## config.mk

```make
export PLATFORM = asap7
export DESIGN_NAME = spi_slave_ctrl
export DESIGN_NICKNAME = d
export VERILOG_FILES = /design/src/rtl/spi_pkg.sv /design/src/rtl/spi_shift_reg.sv /design/src/rtl/spi_slave_ctrl.sv
export SDC_FILE = /design/constraint.sdc
export NUM_CORES = 1
export LEC_CHECK = 0
export BUFFER_PORTS_ARGS = -buffer_cell BUFx3_ASAP7_75t_R
export CAP_MARGIN = 30
export CORE_MARGIN = 2
export CORE_UTILIZATION = 64
export CORNER = BC
export CTS_CLUSTER_SIZE = 24
export DETAILED_ROUTE_END_ITERATION = 10
export MAX_ROUTING_LAYER = M5
export PLACE_DENSITY = 0.88
export SLEW_MARGIN = 20
export SYNTH_ARGS = -nofsm -noshare
export SYNTH_HDL_FRONTEND = slang
export SYNTH_HIERARCHICAL = 1
export SYNTH_MINIMUM_KEEP_SIZE = 0
export SYNTH_SLANG_ARGS = --single-unit
```

## constraint.sdc

```tcl
# times in ps, capacitances in fF
create_clock -name clk -period 400 [get_ports clk]
set_clock_uncertainty 5 [all_clocks]
set_input_delay 20 -clock clk [delete_from_list [all_inputs] [get_ports clk]]
set_output_delay 20 -clock clk [all_outputs]
set_load 1 [all_outputs]
```

## src/rtl/spi_pkg.sv

```systemverilog
// Shared types and constants for the SPI slave front-end controller.
package spi_pkg;

  localparam int unsigned CMD_W           = 2;
  localparam int unsigned DATA_W_DEFAULT  = 8;
  localparam int unsigned FRAME_W_DEFAULT = DATA_W_DEFAULT + CMD_W;

  localparam logic [CMD_W-1:0] CMD_WR_ADDR = 2'b00;
  localparam logic [CMD_W-1:0] CMD_WR_DATA = 2'b01;
  localparam logic [CMD_W-1:0] CMD_RD_ADDR = 2'b10;
  localparam logic [CMD_W-1:0] CMD_RD_DATA = 2'b11;

  typedef enum logic [2:0] {
    IDLE,
    CHK_CMD,
    WRITE,
    READ_ADD,
    READ_DATA,
    DONE
  } state_t;

endpackage

```

## src/rtl/spi_shift_reg.sv

```systemverilog
// Parallel-load / serial-shift register (MSB out first) with a shift counter.
// Priority: clr > load > shift. Load and clr both restart the counter.
module spi_shift_reg #(
  parameter int unsigned W = 8,
  localparam int unsigned CNT_W = $clog2(W + 1)
) (
  input  logic             clk,
  input  logic             rst_n,
  input  logic             clr,
  input  logic             load,
  input  logic [W-1:0]     din,
  input  logic             shift,
  input  logic             sin,
  output logic [W-1:0]     q,
  output logic [W-1:0]     nxt_c,
  output logic [CNT_W-1:0] cnt
);

  assign nxt_c = {q[W-2:0], sin};

  always_ff @(posedge clk or negedge rst_n) begin
    if (!rst_n) begin
      q   <= '0;
      cnt <= '0;
    end else if (clr) begin
      q   <= '0;
      cnt <= '0;
    end else if (load) begin
      q   <= din;
      cnt <= '0;
    end else if (shift) begin
      q   <= nxt_c;
      cnt <= cnt + CNT_W'(1);
    end
  end

endmodule

```

## src/rtl/spi_slave_ctrl.sv

```systemverilog
// SPI slave front end: deserialises MOSI frames for the RAM and serialises
// read data back on MISO, tracking whether a read address has been loaded.
module spi_slave_ctrl
  import spi_pkg::*;
#(
  parameter int unsigned DATA_W = DATA_W_DEFAULT,
  localparam int unsigned FRAME_W = DATA_W + CMD_W
) (
  input  logic               clk,
  input  logic               rst_n,
  input  logic               SS_n,
  input  logic               MOSI,
  output logic               MISO,
  output logic [FRAME_W-1:0] rx_data,
  output logic               rx_valid,
  input  logic [DATA_W-1:0]  tx_data,
  input  logic               tx_valid
);

  localparam int unsigned RX_CNT_W = $clog2(FRAME_W + 1);
  localparam int unsigned TX_CNT_W = $clog2(DATA_W + 1);

  state_t state, state_d;
  logic   rd_addr_done, rd_addr_done_d;
  logic   tx_busy, tx_busy_d;
  logic   rx_valid_d;
  logic [FRAME_W-1:0] rx_data_d;

  logic rx_clr_c, rx_shift_c;
  logic tx_clr_c, tx_load_c, tx_shift_c;
  logic frame_last_c, frame_done_c, tx_last_c;

  logic [FRAME_W-1:0]  rx_q, rx_nxt_c;
  logic [RX_CNT_W-1:0] rx_cnt;
  logic [DATA_W-1:0]   tx_q, tx_nxt_c;
  logic [TX_CNT_W-1:0] tx_cnt;
  logic                unused_c;

  spi_shift_reg #(.W(FRAME_W)) u_rx_sr (
    .clk   (clk),
    .rst_n (rst_n),
    .clr   (rx_clr_c),
    .load  (1'b0),
    .din   ('0),
    .shift (rx_shift_c),
    .sin   (MOSI),
    .q     (rx_q),
    .nxt_c (rx_nxt_c),
    .cnt   (rx_cnt)
  );

  spi_shift_reg #(.W(DATA_W)) u_tx_sr (
    .clk   (clk),
    .rst_n (rst_n),
    .clr   (tx_clr_c),
    .load  (tx_load_c),
    .din   (tx_data),
    .shift (tx_shift_c),
    .sin   (1'b0),
    .q     (tx_q),
    .nxt_c (tx_nxt_c),
    .cnt   (tx_cnt)
  );

  // MISO is the serialiser MSB flop; that register is zero whenever not transmitting.
  assign MISO     = tx_q[DATA_W-1];
  assign unused_c = ^{rx_q[FRAME_W-1], tx_q[DATA_W-2:0], tx_nxt_c};

  assign frame_last_c = (rx_cnt == RX_CNT_W'(FRAME_W - 1));
  assign frame_done_c = (rx_cnt == RX_CNT_W'(FRAME_W));
  assign tx_last_c    = (tx_cnt == TX_CNT_W'(DATA_W - 1));

  // Next-state and datapath control.
  always_comb begin
    state_d        = state;
    rd_addr_done_d = rd_addr_done;
    tx_busy_d      = tx_busy;
    rx_valid_d     = 1'b0;
    rx_data_d      = rx_data;
    rx_clr_c       = 1'b0;
    rx_shift_c     = 1'b0;
    tx_clr_c       = 1'b0;
    tx_load_c      = 1'b0;
    tx_shift_c     = 1'b0;

    if (state != IDLE && SS_n) begin
      state_d    = IDLE;
      rx_clr_c   = 1'b1;
      tx_clr_c   = 1'b1;
      tx_busy_d  = 1'b0;
    end else begin
      case (state)
        IDLE: begin
          rx_clr_c = 1'b1;
          if (!SS_n) state_d = CHK_CMD;
        end
        CHK_CMD: begin
          if (!MOSI)             state_d = WRITE;
          else if (rd_addr_done) state_d = READ_DATA;
          else                   state_d = READ_ADD;
        end
        WRITE, READ_ADD: begin
          rx_shift_c = 1'b1;
          if (frame_last_c) begin
            rx_data_d  = rx_nxt_c;
            rx_valid_d = 1'b1;
            state_d    = DONE;
            if (state == READ_ADD) rd_addr_done_d = 1'b1;
          end
        end
        READ_DATA: begin
          if (tx_busy) begin
            if (tx_last_c) begin
              tx_clr_c       = 1'b1;
              tx_busy_d      = 1'b0;
              rd_addr_done_d = 1'b0;
              state_d        = DONE;
            end else begin
              tx_shift_c = 1'b1;
            end
          end else if (frame_done_c) begin
            if (tx_valid) begin
              tx_load_c = 1'b1;
              tx_busy_d = 1'b1;
            end
          end else begin
            rx_shift_c = 1'b1;
            if (frame_last_c) begin
              rx_data_d  = rx_nxt_c;
              rx_valid_d = 1'b1;
            end
          end
        end
        DONE: begin
          rx_clr_c = 1'b1;
        end
        default: begin
          state_d = IDLE;
        end
      endcase
    end
  end

  always_ff @(posedge clk or negedge rst_n) begin
    if (!rst_n) begin
      state        <= IDLE;
      rd_addr_done <= 1'b0;
      tx_busy      <= 1'b0;
      rx_valid     <= 1'b0;
      rx_data      <= '0;
    end else begin
      state        <= state_d;
      rd_addr_done <= rd_addr_done_d;
      tx_busy      <= tx_busy_d;
      rx_valid     <= rx_valid_d;
      rx_data      <= rx_data_d;
    end
  end

endmodule
```

; After elaboration in Yosys (flattened, before gate mapping)
; Cells that the tools add are included.
[op_classes]
eq_ne = 19
reduce_logical = 12
mux = 54
bitwise_logic = 1
add_sub_neg = 2
[op_table]
columns = op, n
row1 = $mux 10, 3
row2 = $mux 1, 29
row3 = $mux 8, 3
row4 = $mux 3, 7
row5 = $mux 4, 5
row6 = $pmux 10 s2, 1
row7 = $mux 9, 2
row8 = $pmux 3 s5, 1
row9 = $ne 2x2->1 const B, 7
row10 = $ne 3x3->1 const B, 4
row11 = $add 4x1->4 const B, 2
row12 = $eq 4x4->1 const B, 2
row13 = $eq 3x2->1 const B, 2
row14 = $eq 3x3->1 const B, 2
row15 = $pmux 1 s2, 3
row16 = $reduce_and 6->1, 1
row17 = $reduce_bool 2->1, 3
row18 = $reduce_bool 3->1, 2
row19 = $reduce_and 5->1, 1
row20 = $eq 4x3->1 const B, 1
row21 = $reduce_and 4->1, 1
row22 = $reduce_or 2->1, 2
row23 = $eq 3x1->1 const B, 1
row24 = $logic_not 3->1, 1
row25 = other kinds (2), 2
[totals]
elab_cells = 97
register_bits = 41
output_inout_bits = 12
in_bits = 13

; Logic depth before layout (Yosys ltp)
; Gate-level depths: netlist of run 1.
[depth]
depth_word = 8
mapped_depth = 10

; Hierarchy
; The synthesis of run 1 kept the hierarchy.
[by_module_without_submodules]
columns = module, area_per_inst_um2, n_inst, cells_per_inst
row1 = spi_slave_ctrl, 13.793, 1, 106
row2 = spi_shift_reg at u_rx_sr, 12.116, 1, 92
row3 = spi_shift_reg at u_tx_sr, 10.410, 1, 79

; Worst setup path after synthesis of run 1
; OpenSTA, ideal clock, no wires.
[synth_timing]
path_kind = flip-flop to flip-flop
startpoint = register u_rx_sr.cnt[0]
endpoint = register u_tx_sr.q[1]
required_ps = 389.8
setup_time_ps = 5.2
setup_slack_ps = 173.1
arrival_time_ps = 216.7
path_buffers = 1
period_less_slack_ps = 226.9
path_stages_with_launch = 9
cell_sequence = DFFASRHQNx1 > INVx1 > INVx1 > AND4x1 > AND5x1 > NOR2x2 > BUFx6f > OA211x2 > AO21x2
[synth_between]
elab_chain_len = 7
[synth_rtl]
columns = item, line
row1 = from (decl), spi_shift_reg.sv:16  ; output logic [CNT_W-1:0] cnt
row2 = from (signal assigned), spi_shift_reg.sv:33  ; cnt <= cnt + CNT_W'(1);
row3 = $eq 4x4->1 *, spi_slave_ctrl.sv:70  ; assign frame_done_c = (rx_cnt == RX_CNT_W'(FRAME_W));
row4 = $mux 1 *, spi_slave_ctrl.sv:121  ; end else if (frame_done_c) begin
row5 = $mux 1 *, spi_slave_ctrl.sv:112  ; if (tx_busy) begin
row6 = $mux 1 *, spi_slave_ctrl.sv:92  ; case (state)
row7 = $mux 1 *, spi_slave_ctrl.sv:86  ; if (state != IDLE && SS_n) begin
row8 = named net tx_load_c, spi_slave_ctrl.sv:30  ; logic tx_clr_c, tx_load_c, tx_shift_c;
row9 = $mux 8, spi_shift_reg.sv:28  ; end else if (load) begin
row10 = $mux 8, spi_shift_reg.sv:25  ; end else if (clr) begin
row11 = to (signal assigned), spi_shift_reg.sv:29  ; q <= din;
row12 = to (signal assigned), spi_shift_reg.sv:32  ; q <= nxt_c;
row13 = to (decl), spi_shift_reg.sv:14  ; output logic [W-1:0] q,
; The timed path passes the listed nets; every way through them passes the cells marked *.
; A chain may end at the register's enable or synchronous reset.

; Final worst setup path of run 1
[layout_timing]
startpoint = register u_rx_sr.cnt[0]
endpoint = register u_rx_sr.cnt[2]
[layout_between]
elab_chain_len = 6
[layout_rtl]
columns = item, line
row1 = $eq 4x4->1, spi_slave_ctrl.sv:70
row2 = $mux 1, spi_slave_ctrl.sv:121
row3 = $mux 1, spi_slave_ctrl.sv:112
row4 = $pmux 1 s2, spi_slave_ctrl.sv:92
row5 = $mux 1, spi_slave_ctrl.sv:86
row6 = named net rx_shift_c, spi_slave_ctrl.sv:29  ; logic rx_clr_c, rx_shift_c;
row7 = $reduce_bool 2->1 (no source line), --
; The timed path passes the listed nets, and every way through them passes these cells. The select of a mux whose other input is x is not followed.

==> run_results.csv, run 1 <==
group,metric,value,unit
route,drc_errors,0,
pwr,ir_drop,1838,uV
clock_tree,clock_sinks,41,
setup_path,cp_max_fo,23,
timing,setup_viol,0,
pwr,powerDensity,6986,nW/um^2
route,vias_per_cell,6.003,
timing,max_freq,3499,MHz
synthesis,syn-cell-area,34.28,um^2
floorplan,die_x,11.32,um
clock_tree,h-tree-depth,2,
setup_path,cp.required,421,ps
min_path,min_path_type,"primary input to flop",
placed_design,placedCellCount,367,
global_routing,grt_pass1_vias,2141,
floorplan,die_y,11.32,um
setup_path,path_class,"flop to flop",
global_routing,grt_first_pass_wirelength,937,um
setup_path,slowest_delay,57,ps
job,maxCapViolCount,0,
timing,worst_slack,114.2,ps
route,drt-initial-drc-count,110,
timing,post-route-period-util,71.46,%
route,dr_wl_m3,261,um
pwr,p_leak,21.18,nW
min_path,holdPathStages,3,
setup_path,crit_arrival,307,ps
floorplan,initial_utilization,67.48,%
status,status,"complete, no violations",
global_routing,grt_max_degree,42,
floorplan,die-area,128.1,um^2
route,routed_wl,561,um
finish,antennaDiodeCount,0,
global_routing,gr-total-overflow,0,
clock_tree,clk_pin_slew_worst_paths,27,ps
route,dr.pass1.iters,4,
finish,final_common_cell,"INVx1",
clock_tree,cts_buffers,5,
timing,fin_tns_setup,0,ps
timing,drv_slew,0,
clock_tree,clkLatencyLatePin,40,ps
route,ant_nets,0,
finish,fin_util,79.71,%
clock_tree,clock_path_buffers,2,
floorplan,io_pins,25,
global_routing,track_usage,7.227,%
pwr,finalPower,282.9,uW
timing,max_slew_margin,58.47,%
floorplan,core_area,50.80,um^2
finish,final_cells,394,
setup_path,start_kind,"flop",
route,wl_m4,53,um
setup_path,worstPathCellList,"INVx1 > INVx1 > AND4x1 > OA21x2 > NOR2x1 > INVx1 > OA31x2 > OA21x2",
synthesis,ys_warn_count,34,
clock_tree,cts_setup_buffers,0,
synthesis,postSynthCellCount,253,
finish,layout-area-overhead-vs-synth,18.12,%
finish,layout_common_cells,"50 x INVx1, 41 x DFFASRHQNx1, 41 x TIEHIx1, 25 x AO21x1",
placed_design,port_buffers,24,
setup_path,end_kind,"flop",
setup_path,crit_path_frequent_cell,"INVx1",
setup_path,ff2ff_path_depth,8,
synthesis,syn_area_per_cell,0.1355,um^2
placed_design,hpwlAfterDp,401.5,um
route,wl_m2,218,um
finish,drive_gt1_share,35.09,%
timing,fin_crit,285.8,ps
placed_design,pre_cts_slack,120.4,ps
clock_tree,cts_tree,"done",
route,wl_per_cell,1.424,um
timing,max_slew.worst_pin.slew,132.9,ps
timing,hold_viol,0,
floorplan,placementRows,26,
setup_path,cp_slowest_cell,"DFFASRHQNx1",
placed_design,gp_congestion,0.5797,
clock_tree,cts-root-buf,"BUFx2",
route,vias,2365,
finish,final_nets,354,
timing,rsz0062_at_grt,"no",
## report_power, final
| part | switching (mW) | total (mW) | internal (mW) |
|---|---|---|---|
| combinational | 0.0443 | 0.0824 | 0.0381 |
| clock | 0.0516 | 0.0884 | 0.0367 |
| sequential | 0.0113 | 0.112 | 0.101 |
## through the flow
| step | instance area, um^2 | hold WS [ps] |
|---|---|---|
| after floorplan | 36.55 | -1.904 |
| after global placement | 38.36 | 27.85 |
| after detailed placement | 38.36 | 28.33 |
| after CTS | 40.49 | 1.144 |
| after global routing | 40.49 | 0.9839 |
| final | 40.49 | 1.922 |
## per-layer routing
layer	up-vias	GRT usage [%]	part of all wire (%)
M7	-	-	0
M5	0	2.393	5.0
M2	1259	13.62	39
M3	142	9.819	47
M4	20	1.435	9.4
M1	944	-	-
M6	0	-	0
## repair_timing
action / CTS / global route
hold buffers: 19 / 0
resized for setup: 0 / 0
hold endpoints to repair: 51 / 0
## cell type report
type | count | area, um^2
sequential | 41 | 15.54
multi-input combinational | 142 | 14.45
fill | 272 | 10.31
timing repair buffer | 43 | 3.485
tie | 56 | 2.449
inverter | 52 | 2.304
tap | 52 | 1.516
clock buffer | 6 | 0.5978
clock inverter | 2 | 0.1458
## critical path, delay by kind of cell (launching register included)
family | cells | cell delay, ps
DFF | 1 | 57
and+or+nand+nor | 2 | 76
buffers and inverters | 3 | 70
AOI/OAI and AO/OA | 3 | 62
## sequential cells by signal, summed over array words and instances (netlist names), 3 cells and up
register and count:
state 3, u_tx_sr/q 8, rx_data 10, u_rx_sr/q 9, u_rx_sr/cnt 4, u_tx_sr/cnt 4
## final timing paths
path	startpoint	to	slack (ps)
worst min-delay path	MOSI	rx_data[0]	2
worst max-delay path	u_rx_sr/cnt[0]	u_rx_sr/cnt[2]	114
max in group asynchronous	rst_n	u_tx_sr/q[4]	344
min in group asynchronous	rst_n	rx_data[6]	16
worst min register to register	u_rx_sr/q[7]	rx_data[8]	46
worst max register to register	u_rx_sr/cnt[0]	u_rx_sr/cnt[2]	114
Power figures use the tool's default switching activity.
==> run 2: changes to the inputs <==
--- a/config.mk
+++ b/config.mk
@@ -5,15 +5,16 @@
 export SDC_FILE = /design/constraint.sdc
 export NUM_CORES = 1
 export LEC_CHECK = 0
+export ABC_AREA = 1
 export BUFFER_PORTS_ARGS = -buffer_cell BUFx3_ASAP7_75t_R
 export CAP_MARGIN = 30
 export CORE_MARGIN = 2
-export CORE_UTILIZATION = 64
+export CORE_UTILIZATION = 55
 export CORNER = BC
 export CTS_CLUSTER_SIZE = 24
 export DETAILED_ROUTE_END_ITERATION = 10
 export MAX_ROUTING_LAYER = M5
-export PLACE_DENSITY = 0.88
+export PLACE_DENSITY = 0.81
 export SLEW_MARGIN = 20
 export SYNTH_ARGS = -nofsm -noshare
 export SYNTH_HDL_FRONTEND = slang
==> constraint.sdc (replaced) <==
# times in ps, capacitances in fF
create_clock -name clk -period 245 [get_ports clk]
set_clock_uncertainty 5 [all_clocks]
set_input_delay 12.25 -clock clk [delete_from_list [all_inputs] [get_ports clk]]
set_output_delay 12.25 -clock clk [all_outputs]
set_load 1 [all_outputs]
==> run 2 against run 1 <==
Effect of this change:
- global-route usage is 0.39 points lower
- critical path type unchanged
- synthesized cell count grew 9.9%
- final area up 15%
- largest cell class is now multi-input combinational cells
- die area grew 19%
- clock power increased by 44%
- register-to-register slack lost 110 ps
- highest routed layer unchanged
==> run_results.csv, run 2 <==
group,metric,value,unit
pwr,ir_drop,4444,uV
route,vias,2559,
setup_path,r2r_end,"u_tx_sr/q[2]",
clock_tree,h-tree-depth,2,
setup_path,reg2reg_slack,7,ps
floorplan,io_pins,25,
clock_tree,cts-root-buf,"BUFx2",
setup_path,crit_family,"simple AND/OR/NAND/NOR gates",
min_path,hold_path.startpoint,"MOSI",
clock_tree,post_cts_resized,0,
pwr,pwr-share-clk,14.5,%
timing,whs,5.263,ps
setup_path,worstPathCellList,"BUFx3 > NAND3x2 > NOR2x1 > AND2x2 > INVx2 > AO21x1 > OAI22x1",
route,routed_wl,627,um
setup_path,ff2ff_path_depth,7,
setup_path,crit_arrival,267,ps
setup_path,cp_slowest_cell,"DFFASRHQNx1",
setup_path,cp.required,274,ps
finish,fillers,366,
synthesis,ys_warn_count,34,
clock_tree,clock_path_buffers,2,
status,status,"complete, no violations",
global_routing,gr-total-overflow,0,
global_routing,track_usage,6.833,%
floorplan,die_x,12.36,um
global_routing,grt_pass1_vias,2342,
route,drt-initial-drc-count,74,
synthesis,syn_area_per_cell,0.1384,um^2
finish,final_area,46.61,um^2
timing,setup_viol,0,
clock_tree,clk_pin_slew_worst_paths,31,ps
setup_path,crit_buf_inv,2,
setup_path,path_class,"flop to flop",
finish,reg_top3,"rx_data: 10 flops, u_rx_sr/q: 9 flops, u_tx_sr/q: 8 flops",
setup_path,worstSetupPathDepth,7,
clock_tree,cts_tree,"done",
pwr,power.internal,463.1,uW
timing,fin_tns_setup,0,ps
placed_design,hpwlAfterDp,473.1,um
min_path,holdPathStages,5,
clock_tree,clkLatencyLatePin,41,ps
timing,post-route-period-util,97.20,%
pwr,finalPower,878.2,uW
route,drc_errors,0,
pwr,seqPwrFrac,32.8,%
pwr,p_leak,24.43,nW
finish,final_nets,397,
floorplan,placementRows,30,
finish,fin_util,69.65,%
timing,drv_slew,0,
timing,hold_viol,0,
timing,fin_crit,238.1,ps
pwr,switching_share,47.27,%
setup_path,end_kind,"flop",
placed_design,port_buffers,24,
min_path,min_path_type,"primary input to flop",
finish,layout-area-overhead-vs-synth,21.14,%
global_routing,grt_first_pass_wirelength,1075,um
route,vias_per_cell,5.751,
finish,top_register,"rx_data",
finish,largest_reg_flops,10,
setup_path,start_kind,"flop",
finish,layout_common_cells,"47 x INVx1, 41 x DFFASRHQNx1, 41 x TIEHIx1, 34 x BUFx3, 32 x NAND2x1",
pwr,switchingPower,415.1,uW
clock_tree,cts_buffers,5,
job,maxCapViolCount,0,
timing,max_freq,4199,MHz
pwr,powerDensity,18840,nW/um^2
setup_path,slowest_delay,60,ps
placed_design,gp_congestion,0.5680,
setup_path,cp_max_fo,8,
route,ant_nets,0,
setup_path,crit_end,"u_tx_sr/q[2]",
synthesis,syn-cell-area,38.48,um^2
floorplan,die-area,152.9,um^2
pwr,combinationalPowerShare,52.7,%
timing,max_slew.worst_pin.slew,134.1,ps
floorplan,die_y,12.36,um
floorplan,initial_utilization,57.50,%
finish,antennaDiodeCount,0,
route,wl_per_cell,1.409,um
route,dr.pass1.iters,4,
timing,max_slew_margin,58.10,%
clock_tree,clock_sinks,41,
setup_path,regToRegStartpoint,"state[1]",
timing,rsz0062_at_grt,"no",
floorplan,core_area,66.92,um^2
finish,drive_gt1_share,27.27,%
synthesis,postSynthCellCount,278,
finish,final_common_cell,"INVx1",
placed_design,placed_area,43.94,um^2
setup_path,crit_start,"state[1]",
global_routing,grt_max_degree,42,
run 2: power groups by stage:
stage                     sequential, mW  clock (mW)  combinational (mW)
after CTS                          0.289       0.130               0.446
final                              0.288       0.127               0.463
after global routing               0.291       0.136               0.482
after floorplan                    0.284           0               0.409
after global placement             0.295           0               0.433
after detailed placement           0.296           0               0.438
run 2: worst register-to-register path: cells and delay by family, from the launching register on:
kind	cells	stage delay, ps
simple gates	3	68
flops	1	60
compound gates	2	61
buf+inv	2	38
run 2: worst min path at each step:
stage / endpoint / slack, ps
CTS: u_tx_sr/q[6] / 0.2
floorplan: rd_addr_done / -10
global placement: rx_data[5] / 23
finish: rx_data[0] / 5
global route: rx_data[0] / 5
detailed placement: rx_data[3] / 23
run 2: cell type report:
cell class / instances / area, um^2 / share of cell area, %
Timing Repair Buffer: 60 / 5.088 / 10.92
Multi-Input combinational cell: 170 / 18.92 / 40.60
Sequential cell: 41 / 15.54 / 33.34
Clock inverter: 3 / 0.2479 / 0.5317
Clock buffer: 5 / 0.3645 / 0.7820
Inverter: 51 / 2.289 / 4.911
Tie cell: 55 / 2.406 / 5.161
Tap cell: 60 / 1.750 / 3.754
run 2: timing repair:
| item | 4_1_cts | 5_1_grt |
|---|---|---|
| endpoints found under the hold margin | 53 | 1 |
| setup buffers | 0 | 3 |
| hold buffers | 22 | 1 |
| endpoints found under the setup margin | 0 | 1 |
run 2: layer usage:
layer	global-route usage, %	vias up	wire length (um)	part of all wire (%)
M1	-	1028	-	-
M2	12.88	1432	270	43
M3	9.962	83	300	48
M4	1.230	16	39	6.2
M5	1.529	0	17	2.7
M6	-	0	0	0
M7	-	-	0	0
run 2: metrics by stage:
stage | setup WS (ps) | std cells
after floorplan | 11.97 | 329
after global placement | 14.69 | 411
after detailed placement | 9.436 | 411
after CTS | 5.062 | 441
after global routing | 0.02720 | 445
final | 6.865 | 445
==> run 3: changes to the inputs <==
--- a/config.mk
+++ b/config.mk
@@ -15,6 +15,7 @@
 export DETAILED_ROUTE_END_ITERATION = 10
 export MAX_ROUTING_LAYER = M5
 export PLACE_DENSITY = 0.81
+export SETUP_SLACK_MARGIN = 40.0
 export SLEW_MARGIN = 20
 export SYNTH_ARGS = -nofsm -noshare
 export SYNTH_HDL_FRONTEND = slang
==> run 3 against run 2 <==
Effect of this change:
- clock power increased by 9%
- critical path depth increased by 2
- sequential share of layout area decreased by 2.1 points
- worst setup slack improved by 16 ps
- register-to-register slack improved by 16 ps
- fmax increased by 7.0%
- combinational power increased by 17%
- final area increased by 6.7%
- non-clock buffer count increased by 25
- via count increased by 4.9%
==> run_results.csv, run 3 (synthesized netlist as in run 2, its figures left out) <==
group,metric,value,unit
status,status,"complete, no violations",
setup_path,path_class,"flop to flop",
finish,top_register,"rx_data",
finish,layout-area-overhead-vs-synth,29.29,%
setup_path,start_kind,"flop",
route,dr_wl_m3,335,um
route,routed.top_layer,"M5",
global_routing,grt_max_degree,42,
route,vias_per_cell,5.713,
global_routing,grt_pass1_vias,2561,
setup_path,cp.required,265,ps
timing,whs,1.305,ps
setup_path,regToRegStartpoint,"state[1]",
setup_path,cp_slowest_cell,"DFFASRHQNx1",
pwr,ir_drop,5017,uV
clock_tree,clock_path_buffers,2,
finish,largest_reg_flops,10,
pwr,powerDensity,19540,nW/um^2
setup_path,reg2reg_slack,22,ps
pwr,p_leak,28.61,nW
timing,max_freq,4493,MHz
clock_tree,cts-root-buf,"BUFx2",
placed_design,pre_cts_slack,14.44,ps
floorplan,die-area,152.9,um^2
timing,rsz0062_at_grt,"yes",
route,drc_errors,0,
setup_path,r2r_end,"u_rx_sr/q[4]",
route,dr.pass1.iters,3,
global_routing,gr-total-overflow,0,
floorplan,io_pins,25,
route,wl_per_cell,1.430,um
timing,drv_slew,0,
floorplan,placementRows,30,
timing,hold_viol,0,
timing,setup_viol,0,
timing,max_slew_margin,53.75,%
timing,max_slew.worst_pin.slew,148.0,ps
finish,fin_util,74.34,%
placed_design,port_buffers,24,
floorplan,die_x,12.36,um
floorplan,die_y,12.36,um
finish,drive_gt1_share,34.15,%
finish,final_common_cell,"BUFx3",
setup_path,ff2ff_path_depth,9,
floorplan,core_area,66.92,um^2
route,routed_wl,672,um
floorplan,initial_utilization,57.50,%
global_routing,track_usage,7.266,%
finish,layout_common_cells,"51 x BUFx3, 43 x INVx1, 41 x DFFASRHQNx1, 41 x TIEHIx1, 31 x NAND2x1",
global_routing,grt_first_pass_wirelength,1145,um
clock_tree,h-tree-depth,2,
timing,fin_tns_setup,0,ps
clock_tree,clkLatencyLatePin,41,ps
min_path,min_path_type,"primary input to async pin",
timing,worst_slack,22.41,ps
finish,fillers,334,
clock_tree,cts_buffers,5,
pwr,finalPower,972.0,uW
route,wl_m2,263,um
finish,final_nets,422,
clock_tree,clock_sinks,41,
route,ant_nets,0,
setup_path,cp_max_fo,5,
clock_tree,cts_tree,"done",
placed_design,hpwlAfterDp,475.5,um
placed_design,gp_congestion,0.5852,
clock_tree,clk_pin_slew_worst_paths,30,ps
timing,post-route-period-util,90.85,%
setup_path,crit_arrival,243,ps
setup_path,worstPathCellList,"BUFx3 > NOR2x2 > OAI21x1 > INVx1 > OA211x2 > INVx2 > NAND2x2 > BUFx6f > OAI22x1",
finish,antennaDiodeCount,0,
route,wl_m4,59,um
finish,reg_top3,"rx_data: 10 flops, u_rx_sr/q: 9 flops, u_tx_sr/q: 8 flops",
setup_path,slowest_delay,58,ps
timing,fin_crit,222.6,ps
route,drt-initial-drc-count,107,
job,maxCapViolCount,0,
setup_path,end_kind,"flop",
route,vias,2685,
-- run 3: cell count changes in the layout (fill, tap and decap cells not counted), moves of 2 or more --
cell | previous run | this run
BUFx3 | 34 | 51
AO21x1 | 7 | 4
BUFx4f | 0 | 2
NOR2x1 | 30 | 28
AO21x2 | 0 | 3
BUFx6f | 3 | 8
INVx1 | 47 | 43
NOR2x2 | 6 | 8
INVx2 | 4 | 8
-- run 3: repair_timing --
item,CTS,global route
cloned,0,2
setup buffers,21,4
hold endpoints to repair,53,0
pin swaps,23,14
gates resized for setup,10,8
endpoints found under the setup margin,31,31
hold buffers,23,0
-- run 3: final cells by class --
class                           count  area (um^2)  share of cell area [%]
Clock buffer                        6       0.5395                   1.084
Clock inverter                      2       0.1604                  0.3224
Inverter                           51        2.347                   4.719
Multi-Input combinational cell    170        19.20                   38.60
Sequential cell                    41        15.54                   31.24
Tap cell                           60        1.750                   3.517
Tie cell                           55        2.406                   4.836
Timing Repair Buffer               85        7.800                   15.68
-- run 3: critical path, delay by kind of cell, from the launching register on --
kind,cells,cell delay (ps)
buf+inv,4,62
flops,1,58
compound gates,3,55
simple gates,2,23
-- run 3: where the power goes --
part	internal, mW	leakage (nW)	switching [mW]
Sequential	0.248	4.49	0.0423
Combinational	0.238	23.6	0.304
Clock	0.0513	0.484	0.0874
Total	0.538	28.6	0.434
-- run 3: through the flow --
stage	std cells	cell area [um^2]
floorplan	329	40.78
global placement	412	44.13
detailed placement	412	44.13
CTS	464	48.86
global route	470	49.75
finish	470	49.75
-- run 3: how the worst max path moves through the flow --
| stage | cells past startpoint | start | end | slack (ps) |
|---|---|---|---|---|
| after floorplan | 10 | state[0] | u_rx_sr/cnt[0] | 15 |
| after global placement | 9 | state[0] | u_rx_sr/cnt[0] | 17 |
| after detailed placement | 9 | state[0] | u_rx_sr/cnt[0] | 14 |
| after CTS | 9 | state[1] | u_rx_sr/q[5] | 29 |
| after global routing | 9 | state[1] | u_rx_sr/q[1] | 17 |
| final | 9 | state[1] | u_rx_sr/q[4] | 22 |
-- run 3: routing by layer --
metal / GRT usage (%) / up-vias
M3: 11.39 / 120
M6: - / 0
M7: - / -
M1: - / 1078
M2: 13.07 / 1475
M4: 1.334 / 12
M5: 1.260 / 0
